===== src/rtl/truth_table_pkg.sv =====
// rtl/truth_table_pkg.sv - shared types, sizes and row mapping for the truth-table sweeper
package truth_table_pkg;

   localparam int unsigned NUM_ROWS = 8;
   localparam int unsigned TABLE_W  = 8;
   localparam int unsigned ROW_W    = 3;

   typedef enum logic [1:0] {
      ST_IDLE   = 2'd0,
      ST_APPLY  = 2'd1,
      ST_SAMPLE = 2'd2,
      ST_DONE   = 2'd3
   } state_t;

   // Row {in1,in2,in3} lands in table bit (NUM_ROWS-1 - row): row 000 is the MSB.
   function automatic logic [ROW_W-1:0] row_to_bit(input logic [ROW_W-1:0] row);
      return ROW_W'(NUM_ROWS - 1) - row;
   endfunction

endpackage


===== src/rtl/settle_timer.sv =====
// rtl/settle_timer.sv - loadable down-counter that flags the last cycle of a row hold
module settle_timer #(
   parameter int unsigned SETTLE_CYCLES = 4
) (
   input  logic clk,
   input  logic rst,
   input  logic i_load,
   output logic o_expire
);

   localparam int unsigned CNT_W = $clog2(SETTLE_CYCLES + 1);

   logic [CNT_W-1:0] r_count;

   // Reload with the hold length, then count down and park at zero.
   // Counting starts at SETTLE_CYCLES so the count reads 1 in the final hold cycle.
   always_ff @(posedge clk) begin
      if (rst) begin
         r_count <= '0;
      end else if (i_load) begin
         r_count <= CNT_W'(SETTLE_CYCLES);
      end else if (r_count != '0) begin
         r_count <= r_count - CNT_W'(1);
      end
   end

   assign o_expire = (r_count == CNT_W'(1));

endmodule


===== src/rtl/truth_table_sweeper.sv =====
// rtl/truth_table_sweeper.sv - walks a 3-input gate through all 8 rows and reports its truth table
module truth_table_sweeper
   import truth_table_pkg::*;
#(
   parameter int unsigned SETTLE_CYCLES = 4
) (
   input  logic               clk,
   input  logic               rst,
   input  logic               start,
   input  logic               abort,
   input  logic [TABLE_W-1:0] expected,
   output logic               dut_in1,
   output logic               dut_in2,
   output logic               dut_in3,
   input  logic               dut_out,
   output logic               busy,
   output logic               done,
   output logic [TABLE_W-1:0] table_out,
   output logic               match,
   output logic [TABLE_W-1:0] mismatch_mask
);

   state_t             r_state;
   state_t             w_next_state;

   logic [ROW_W-1:0]   r_row;
   logic [ROW_W-1:0]   r_drive;
   logic [TABLE_W-1:0] r_expected;
   logic [TABLE_W-1:0] r_result;
   logic               r_busy;
   logic               r_done;
   logic [TABLE_W-1:0] r_table;
   logic               r_match;
   logic [TABLE_W-1:0] r_mask;

   logic               w_start;
   logic               w_load;
   logic               w_store;
   logic               w_advance;
   logic               w_finish;
   logic               w_cancel;
   logic               w_expire;
   logic [TABLE_W-1:0] w_result_next;

   settle_timer #(
      .SETTLE_CYCLES (SETTLE_CYCLES)
   ) u_settle_timer (
      .clk      (clk),
      .rst      (rst),
      .i_load   (w_load),
      .o_expire (w_expire)
   );

   // State register.
   always_ff @(posedge clk) begin
      if (rst) begin
         r_state <= ST_IDLE;
      end else begin
         r_state <= w_next_state;
      end
   end

   // Next-state decode and the datapath strobes it issues.
   // Abort beats start in IDLE; DONE always runs to completion and ignores abort.
   always_comb begin
      w_next_state = r_state;
      w_start      = 1'b0;
      w_load       = 1'b0;
      w_store      = 1'b0;
      w_advance    = 1'b0;
      w_finish     = 1'b0;
      w_cancel     = 1'b0;
      case (r_state)
         ST_IDLE: begin
            if (start && !abort) begin
               w_next_state = ST_APPLY;
               w_start      = 1'b1;
               w_load       = 1'b1;
            end
         end
         ST_APPLY: begin
            if (abort) begin
               w_next_state = ST_IDLE;
               w_cancel     = 1'b1;
            end else if (w_expire) begin
               w_next_state = ST_SAMPLE;
            end
         end
         ST_SAMPLE: begin
            if (abort) begin
               w_next_state = ST_IDLE;
               w_cancel     = 1'b1;
            end else begin
               w_store = 1'b1;
               if (r_row == ROW_W'(NUM_ROWS - 1)) begin
                  w_next_state = ST_DONE;
                  w_finish     = 1'b1;
               end else begin
                  w_next_state = ST_APPLY;
                  w_load       = 1'b1;
                  w_advance    = 1'b1;
               end
            end
         end
         ST_DONE: begin
            w_next_state = ST_IDLE;
         end
         default: begin
            w_next_state = ST_IDLE;
         end
      endcase
   end

   // Result word with the current row's sample merged in, used on the sampling edge.
   always_comb begin
      w_result_next = r_result;
      w_result_next[row_to_bit(r_row)] = dut_out;
   end

   // Sweep datapath: row counter, gate drive, partial result and published results.
   // Published results only move on the edge that enters DONE, so abort and a
   // mid-sweep reset never expose a partial table.
   always_ff @(posedge clk) begin
      if (rst) begin
         r_row      <= '0;
         r_drive    <= '0;
         r_expected <= '0;
         r_result   <= '0;
         r_busy     <= 1'b0;
         r_done     <= 1'b0;
         r_table    <= '0;
         r_match    <= 1'b0;
         r_mask     <= '0;
      end else begin
         r_done <= w_finish;
         if (w_start) begin
            r_expected <= expected;
            r_row      <= '0;
            r_drive    <= '0;
            r_result   <= '0;
            r_busy     <= 1'b1;
         end
         if (w_store) begin
            r_result <= w_result_next;
         end
         if (w_advance) begin
            r_row   <= r_row + ROW_W'(1);
            r_drive <= r_row + ROW_W'(1);
         end
         if (w_finish) begin
            r_table <= w_result_next;
            r_match <= (w_result_next == r_expected);
            r_mask  <= w_result_next ^ r_expected;
         end
         if (w_finish || w_cancel) begin
            r_row   <= '0;
            r_drive <= '0;
            r_busy  <= 1'b0;
         end
      end
   end

   assign dut_in1       = r_drive[2];
   assign dut_in2       = r_drive[1];
   assign dut_in3       = r_drive[0];
   assign busy          = r_busy;
   assign done          = r_done;
   assign table_out     = r_table;
   assign match         = r_match;
   assign mismatch_mask = r_mask;

endmodule

===== config.mk =====
export PLATFORM = ihp-sg13g2
export DESIGN_NAME = truth_table_sweeper
export DESIGN_NICKNAME = d
export VERILOG_FILES = /design/src/rtl/truth_table_pkg.sv /design/src/rtl/settle_timer.sv /design/src/rtl/truth_table_sweeper.sv
export SDC_FILE = /design/constraint.sdc
export NUM_CORES = 1
export LEC_CHECK = 0
export BUFFER_PORTS_ARGS = -buffer_cell sg13g2_buf_2
export CORE_MARGIN = 22
export CORE_UTILIZATION = 57
export CTS_CLUSTER_SIZE = 6
export DETAILED_ROUTE_END_ITERATION = 10
export HOLD_SLACK_MARGIN = 0.03
export PLACE_DENSITY = 0.82
export SLEW_MARGIN = 20
export SYNTH_ARGS = -nofsm -noshare
export SYNTH_HDL_FRONTEND = slang
export SYNTH_HIERARCHICAL = 1
export SYNTH_SLANG_ARGS = --single-unit
export TNS_END_PERCENT = 30

===== constraint.sdc =====
create_clock -name clk -period 1.61 [get_ports clk]
set_clock_uncertainty 0.15 [all_clocks]
set_input_delay 0.161 -clock clk [delete_from_list [all_inputs] [get_ports clk]]
set_output_delay 0.161 -clock clk [all_outputs]
set_load 0.02 [all_outputs]

==> results.cfg, run 1 <==
[clock_network]
cts.reportedPaths.clkPinSlew_ns = 0.05
worst_skew_pair.late_latency_ns = 0.23
cts_made_buffers = 9
clock_sinks = 43
cts_tree = built
clockRootBuffer = sg13g2_buf_4
htree_num_levels = 3
cts.path.max_buffers = 2

[routing]
firstDrtPassIters = 4
ant_nets = 0
routed_wl_um = 7176
drt-initial-drc-count = 141
drt-vias-per-instance = 5.434
remaining_drc_errors = 0
routedWlPerCell_um = 20.21
route.vias.total = 1929

[sta]
max_freq_ghz = 0.6616
final_hold_viol_count = 0
final_critical_path_share_of_the_clock_period_pct = 93.88
setup_viol = 0
slew-limit-headroom_pct = 85.94
final_period_minus_worst_setup_slack_ns = 1.512
max_fanout_violation_count = 0
fin_tns_setup_ns = 0
slew_violations = 0
worstMarginPinSlew_ns = 0.3526
rsz0062_at_grt = no

[pwr]
power_frac_clock_pct = 22.5
sw_frac_of_total_pct = 15.23
share_seq_of_total_power_pct = 72.5
power_report.internal_total_mw = 1.717
switching_power_mw = 0.3085
leakagePower_nw = 147.5
combPwrFrac_pct = 5.0
ir_worst_vdd_mv = 3.296
power_density_over_cell_area_nw_per_um2 = 408.4

[grt]
globalRoute.totalOverflow = 0
track_usage_pct = 6.475
via_count_of_the_first_global_routing_pass = 1978
grt_pass1_wl_um = 11660
grt_start_max_net_pins = 9
antenna_found_initial = 0

[setup_path]
crit_required_ns = 1.58
setup.worst_path.end_class = flip-flop
worstPathArrival_ns = 1.48
worstSetupStartpointType = input pin
category_of_the_critical_setup_timing_path = input pin to flip-flop
critPathMaxFanout = 8

[yosys]
synth_seq_cells = 43
synth_cells = 250
mapped_cell_area_um2 = 4046
synth-seq-area-share_pct = 52.07
ys_warn_count = 4
synth_cell_types = 31
syn_area_per_cell_um2 = 16.18

[placed_design]
gp_congestion = 0.5022
hpwl_um = 5580
placement.cell_area_um2 = 4634
place.port_buffers = 34

[final_layout]
share_of_layout_cells_above_drive_strength_1_pct = 14.93
layout.nets = 365
area_delta_synth_final_pct = 22.60
post-route-cell-area_um2 = 4961
finalCoreUtilization_pct = 71.01
n_fill_cell = 351
layout_common_cells = sg13g2_dfrbpq_1, sg13g2_tiehi, sg13g2_nand2_1, sg13g2_buf_2, sg13g2_nor2_1
antenna_cells_inserted = 0

[floorplanning]
dieArea_um2 = 16450
io_pins = 35
core_area_um2 = 6985
tap_cells = 0
fp-row-count = 22
dieWidth_um = 128.3
initial_utilization_pct = 57.92
die_h_um = 128.3

[flow_run]
maxcap_viol_count = 0

[status]
status = completed

[hold_path]
hold_path_class = input pin to flip-flop
[critical path, stage by stage]
cell and delay, ns:
sg13g2_dlygate4sd3_1 0.36, sg13g2_buf_2 0.11, sg13g2_nor2_1 0.11, sg13g2_nand2_1 0.24, sg13g2_nand2_1 0.24, sg13g2_o21ai_1 0.09, sg13g2_a22oi_1 0.12, sg13g2_nor2_1 0.05
[per-stage QoR]
stage | hold slack, ns | std cells | setup WS [ns] | power [mW]
3_3_place_gp | 0.1294 | 331 | 0.1756 | 1.569
2_1_floorplan | 0.06372 | 291 | 0.1927 | 1.544
5_1_grt | 0.07073 | 355 | 0.003315 | 2.088
4_1_cts | 0.05708 | 355 | 0.05942 | 2.034
6_report | 0.07103 | 355 | 0.09848 | 2.026
3_5_place_dp | 0.1351 | 331 | 0.1608 | 1.571
[power groups by stage]
| stage | Combinational (mW) | Clock (mW) | Sequential, mW |
|---|---|---|---|
| after detailed placement | 0.0839 | 0 | 1.49 |
| after global placement | 0.0826 | 0 | 1.49 |
| after CTS | 0.0988 | 0.468 | 1.47 |
| after global routing | 0.115 | 0.507 | 1.47 |
| final | 0.102 | 0.456 | 1.47 |
| after floorplan | 0.0597 | 0 | 1.48 |
[cells in the mapped netlist, drive strengths merged]
| cell | instances | area share, % |
|---|---|---|
| dfrbpq | 43 | 52 |
| nand2 | 40 | 7.3 |
| nor2 | 37 | 6.8 |
| a21oi | 27 | 6.1 |
| buf | 14 | 4.2 |
| a22oi | 12 | 3.2 |
| nor3 | 12 | 2.9 |
| o21ai | 12 | 2.7 |
| inv | 9 | 1.2 |
| mux2 | 6 | 2.7 |
| nand2b | 6 | 1.3 |
| nor4 | 5 | 1.9 |
| xor2 | 5 | 1.8 |
| and2 | 4 | 0.90 |
| nor2b | 4 | 0.99 |
| and4 | 2 | 0.72 |
| nand3b | 2 | 0.63 |
| or2 | 2 | 0.45 |
| tiehi | 2 | 0.36 |
| xnor2 | 2 | 0.72 |
| a21o | 1 | 0.31 |
| and3 | 1 | 0.31 |
| nand3 | 1 | 0.22 |
| nand4 | 1 | 0.27 |
[layer usage]
metal | part of all wire [%] | track usage [%] | routed length (um) | up-vias
Metal2 | 54 | 17.04 | 3899 | 848
Metal5 | 0 | 0 | 0 | -
Metal4 | 2.4 | 0.08876 | 175 | 0
Metal3 | 43 | 9.749 | 3101 | 38
Metal1 | - | - | - | 1043
[what timing repair did]
item,4_1_cts,5_1_grt
setup buffers,0,0
hold buffers,10,0
hold endpoints to repair,13,0
endpoints found under the setup margin,0,8
resized for setup,0,2
[sequential cells by signal (all words and copies together), names as in the netlist]
| name | flops |
|---|---|
| done | 1 |
| u_settle_timer/r_count | 3 |
| mismatch_mask | 8 |
| match | 1 |
| busy | 1 |
| r_state | 2 |
| table_out | 8 |
| r_result | 8 |
| r_expected | 8 |
| r_drive | 3 |
[final cells by class]
| cell class | instances | area, um2 | area share, % |
|---|---|---|---|
| clock buffers | 9 | 130.6 | 2.634 |
| clock inverters | 5 | 27.22 | 0.5486 |
| inverters | 9 | 48.99 | 0.9876 |
| multi-input cells | 182 | 1709 | 34.45 |
| flip-flops and latches | 43 | 2107 | 42.47 |
| tie cells | 43 | 312.1 | 6.291 |
| repair buffers | 64 | 626.0 | 12.62 |
[logic make-up after synthesis]
logic type             synth area share (%)
flip-flops                            52.07
buffers and inverters                 5.427
other                                0.3588
XOR/XNOR                              2.511
multiplexers                          2.691
AND/OR/NAND/NOR                       24.67
AO/OA/AOI/OAI                         12.28
[worst paths after layout]
kind                                                  to  slack [ns]  cells after the start               startpoint
worst max-delay path            r_result[4]$_SDFFE_PP0P_         0.1                      8                    abort
worst min-delay path                   busy$_SDFFE_PP0P_        0.07                      3                    start
worst max register to register        match$_SDFFE_PP0P_        0.12                      7  r_drive[0]$_SDFFE_PP0P_
worst min register to register         busy$_SDFFE_PP0P_        0.15                      2        busy$_SDFFE_PP0P_
No activity file was read; power rests on OpenSTA's default activity.
==> run 2: changes to the inputs <==
- ABC_AREA: default -> 1
- CORE_UTILIZATION: 57 -> 56
- PLACE_DENSITY: 0.82 -> 0.81
==> run 2 against run 1 <==
Compared with the run above:
- critical path depth unchanged
- combinational power up 16%
- maximum frequency up 3.5%
- power up 1.4%
- non-clock buffer count down 9
- flip-flop and latch count unchanged
- area after synthesis down 4.8%
- count of clock-buffer cells in the layout unchanged
- synthesized cell count down 0.40%
- utilization up 1.3 points
- register-to-register slack better by 0.03 ns
==> results.cfg, run 2 <==
[status]
status = completed

[sta]
slew_violations = 0
final_hold_viol_count = 0
post-route-worst-setup-slack_ns = 0.1501
slew-limit-headroom_pct = 85.78
max_freq_ghz = 0.6850
final_period_minus_worst_setup_slack_ns = 1.460
fin_tns_setup_ns = 0
setup_viol = 0
hold_ws_ns = 0.04876
final_critical_path_share_of_the_clock_period_pct = 90.68
max_fanout_violation_count = 0
rsz0062_at_grt = no
worstMarginPinSlew_ns = 0.3565

[routing]
routed_wl_um = 6843
ant_nets = 0
firstDrtPassIters = 4
detail_route_metal4_wl_um = 209
drt-initial-drc-count = 87
route.vias.total = 1788
metal3_wirelength_um = 2847
metal2_length_um = 3786
drt-vias-per-instance = 5.080
routedWlPerCell_um = 19.44
remaining_drc_errors = 0

[setup_path]
worstSetupStartpointType = flip-flop
setup.worst_path.end_class = flip-flop
critical_path.most_common_cell = sg13g2_nand2_1
worstPathArrival_ns = 1.42
worstPathCellList = buf_1 -> nand3_1 -> o21ai_1 -> xnor2_1 -> nand2_1 -> nor2_1 -> nand2_1 -> nand2_1
crit_required_ns = 1.57
rr_worst_depth = 8
critPathMaxFanout = 7
worst_path_largest_cell_delay_ns = 0.25
category_of_the_critical_setup_timing_path = flip-flop to flip-flop
crit_path_top_delay_cell = sg13g2_dfrbpq_1

[floorplanning]
dieArea_um2 = 16110
fp-row-count = 21
tap_cells = 0
dieWidth_um = 126.9
die_h_um = 126.9
io_pins = 35
core_area_um2 = 6554
initial_utilization_pct = 58.78

[yosys]
ys.flop_type = sg13g2_dfrbpq_1
synth_cell_types = 27
synth_seq_cells = 43
synth_top_cells_by_count = sg13g2_nand2_1, sg13g2_dfrbpq_1, sg13g2_inv_1, sg13g2_o21ai_1, sg13g2_nor2_1
ys_warn_count = 4
synth_top_cells_by_area = sg13g2_dfrbpq_1, sg13g2_nand2_1, sg13g2_o21ai_1
yosys.area.top_type = sg13g2_dfrbpq_1
cell_with_the_most_instances_after_synthesis = sg13g2_nand2_1
synth-seq-area-share_pct = 54.69
synth_largest_type_area_fraction_pct = 54.69
mapped_cell_area_um2 = 3852
syn_area_per_cell_um2 = 15.47
synth_cells = 249

[grt]
grt_pass1_wl_um = 11210
grt_start_max_net_pins = 9
track_usage_pct = 6.270
antenna_found_initial = 0
via_count_of_the_first_global_routing_pass = 1868
globalRoute.totalOverflow = 0

[placed_design]
place.port_buffers = 34
placement.cell_area_um2 = 4443
gp_congestion = 0.4773
preCtsSetupSlack_ns = 0.1749
hpwl_um = 5330
dpl.cell_count = 329

[clock_network]
cts_made_buffers = 9
cts.reportedPaths.clkPinSlew_ns = 0.04
cts-resized-gates = 0
clockRootBuffer = sg13g2_buf_4
cts_tree = built
htree_num_levels = 3
clock_sinks = 43
cts.path.max_buffers = 2
worst_skew_pair.late_latency_ns = 0.23

[final_layout]
n_fill_cell = 325
area_delta_synth_final_pct = 23.03
share_of_layout_cells_above_drive_strength_1_pct = 16.48
layout.nets = 362
antenna_cells_inserted = 0
layout_common_cells = sg13g2_nand2_1, sg13g2_dfrbpq_1, sg13g2_tiehi, sg13g2_inv_1, sg13g2_buf_2
final_common_cell = sg13g2_nand2_1
post-route-cell-area_um2 = 4739
fin_cells = 352
finalCoreUtilization_pct = 72.31

[flow_run]
maxcap_viol_count = 0

[pwr]
ir_worst_vdd_mv = 3.906
power_density_over_cell_area_nw_per_um2 = 433.3
leakagePower_nw = 132.5
design_power_total_mw = 2.053

[hold_path]
hold_path_depth = 4
hold_path_class = input pin to flip-flop
run 2: cell types whose count changed after synthesis, moves of 5 or more:
| cell | before | now |
|---|---|---|
| sg13g2_inv_1 | 9 | 29 |
| sg13g2_nand3_1 | 1 | 15 |
| sg13g2_o21ai_1 | 12 | 27 |
| sg13g2_nor2_1 | 35 | 18 |
| sg13g2_nand2_1 | 39 | 51 |
| sg13g2_buf_1 | 8 | 3 |
| sg13g2_a21oi_1 | 27 | 15 |
| sg13g2_a22oi_1 | 12 | 7 |
| sg13g2_mux2_1 | 6 | 0 |
| sg13g2_nor3_1 | 11 | 5 |
run 2: final timing paths:
check	end	startpoint	slack, ns
hold / removal	r_state[1]$_SDFFE_PP0P_	abort	0.05
setup reg to reg	match$_SDFFE_PP0P_	r_drive[0]$_SDFFE_PP0P_	0.15
setup / recovery	match$_SDFFE_PP0P_	r_drive[0]$_SDFFE_PP0P_	0.15
hold reg to reg	mismatch_mask[1]$_SDFFE_PP0P_	mismatch_mask[1]$_SDFFE_PP0P_	0.14
run 2: critical path: cells and delay by family, from the launching register on:
kind	cells	cell delay, ns
AND/OR/NAND/NOR	5	0.43
buffers and inverters	1	0.14
flip-flops	1	0.25
XOR/XNOR	1	0.16
AO/OA/AOI/OAI	1	0.22
run 2: cells by family (layout without fill, tap and decap cells):
group                  after synthesis  in the layout  share of synthesized area, %
AND/OR/NAND/NOR                    107            107                         22.71
other                                2             43                        0.3769
AO/OA/AOI/OAI                       51             51                         12.57
flip-flops                          43             43                         54.69
XOR/XNOR                             5              5                         1.884
buffers and inverters               41            103                         7.773
run 2: cell type report:
cell class / instances / area (um2) / share of cell area (%)
Sequential cell: 43 / 2107 / 44.45
Multi-Input combinational cell: 163 / 1432 / 30.21
Timing Repair Buffer: 55 / 533.4 / 11.26
Tie cell: 43 / 312.1 / 6.585
Inverter: 34 / 197.8 / 4.173
Clock buffer: 9 / 130.6 / 2.757
Clock inverter: 5 / 27.22 / 0.5743
run 2: repair_timing:
| item | in CTS | in global routing |
|---|---|---|
| endpoints found under the setup margin | 0 | 1 |
| setup buffers | 0 | 1 |
| hold buffers | 8 | 0 |
| hold endpoints to repair | 8 | 0 |
run 2: report_power, final:
group	internal (mW)	switching [mW]
Combinational	0.0482	0.0698
Clock	0.215	0.240
Sequential	1.47	0.0103
Total	1.73	0.320
run 2: layer usage:
layer / global-route usage, % / share of wire (%)
Metal5: 0 / 0
Metal4: 0 / 3.1
Metal3: 9.278 / 42
Metal2: 16.75 / 55
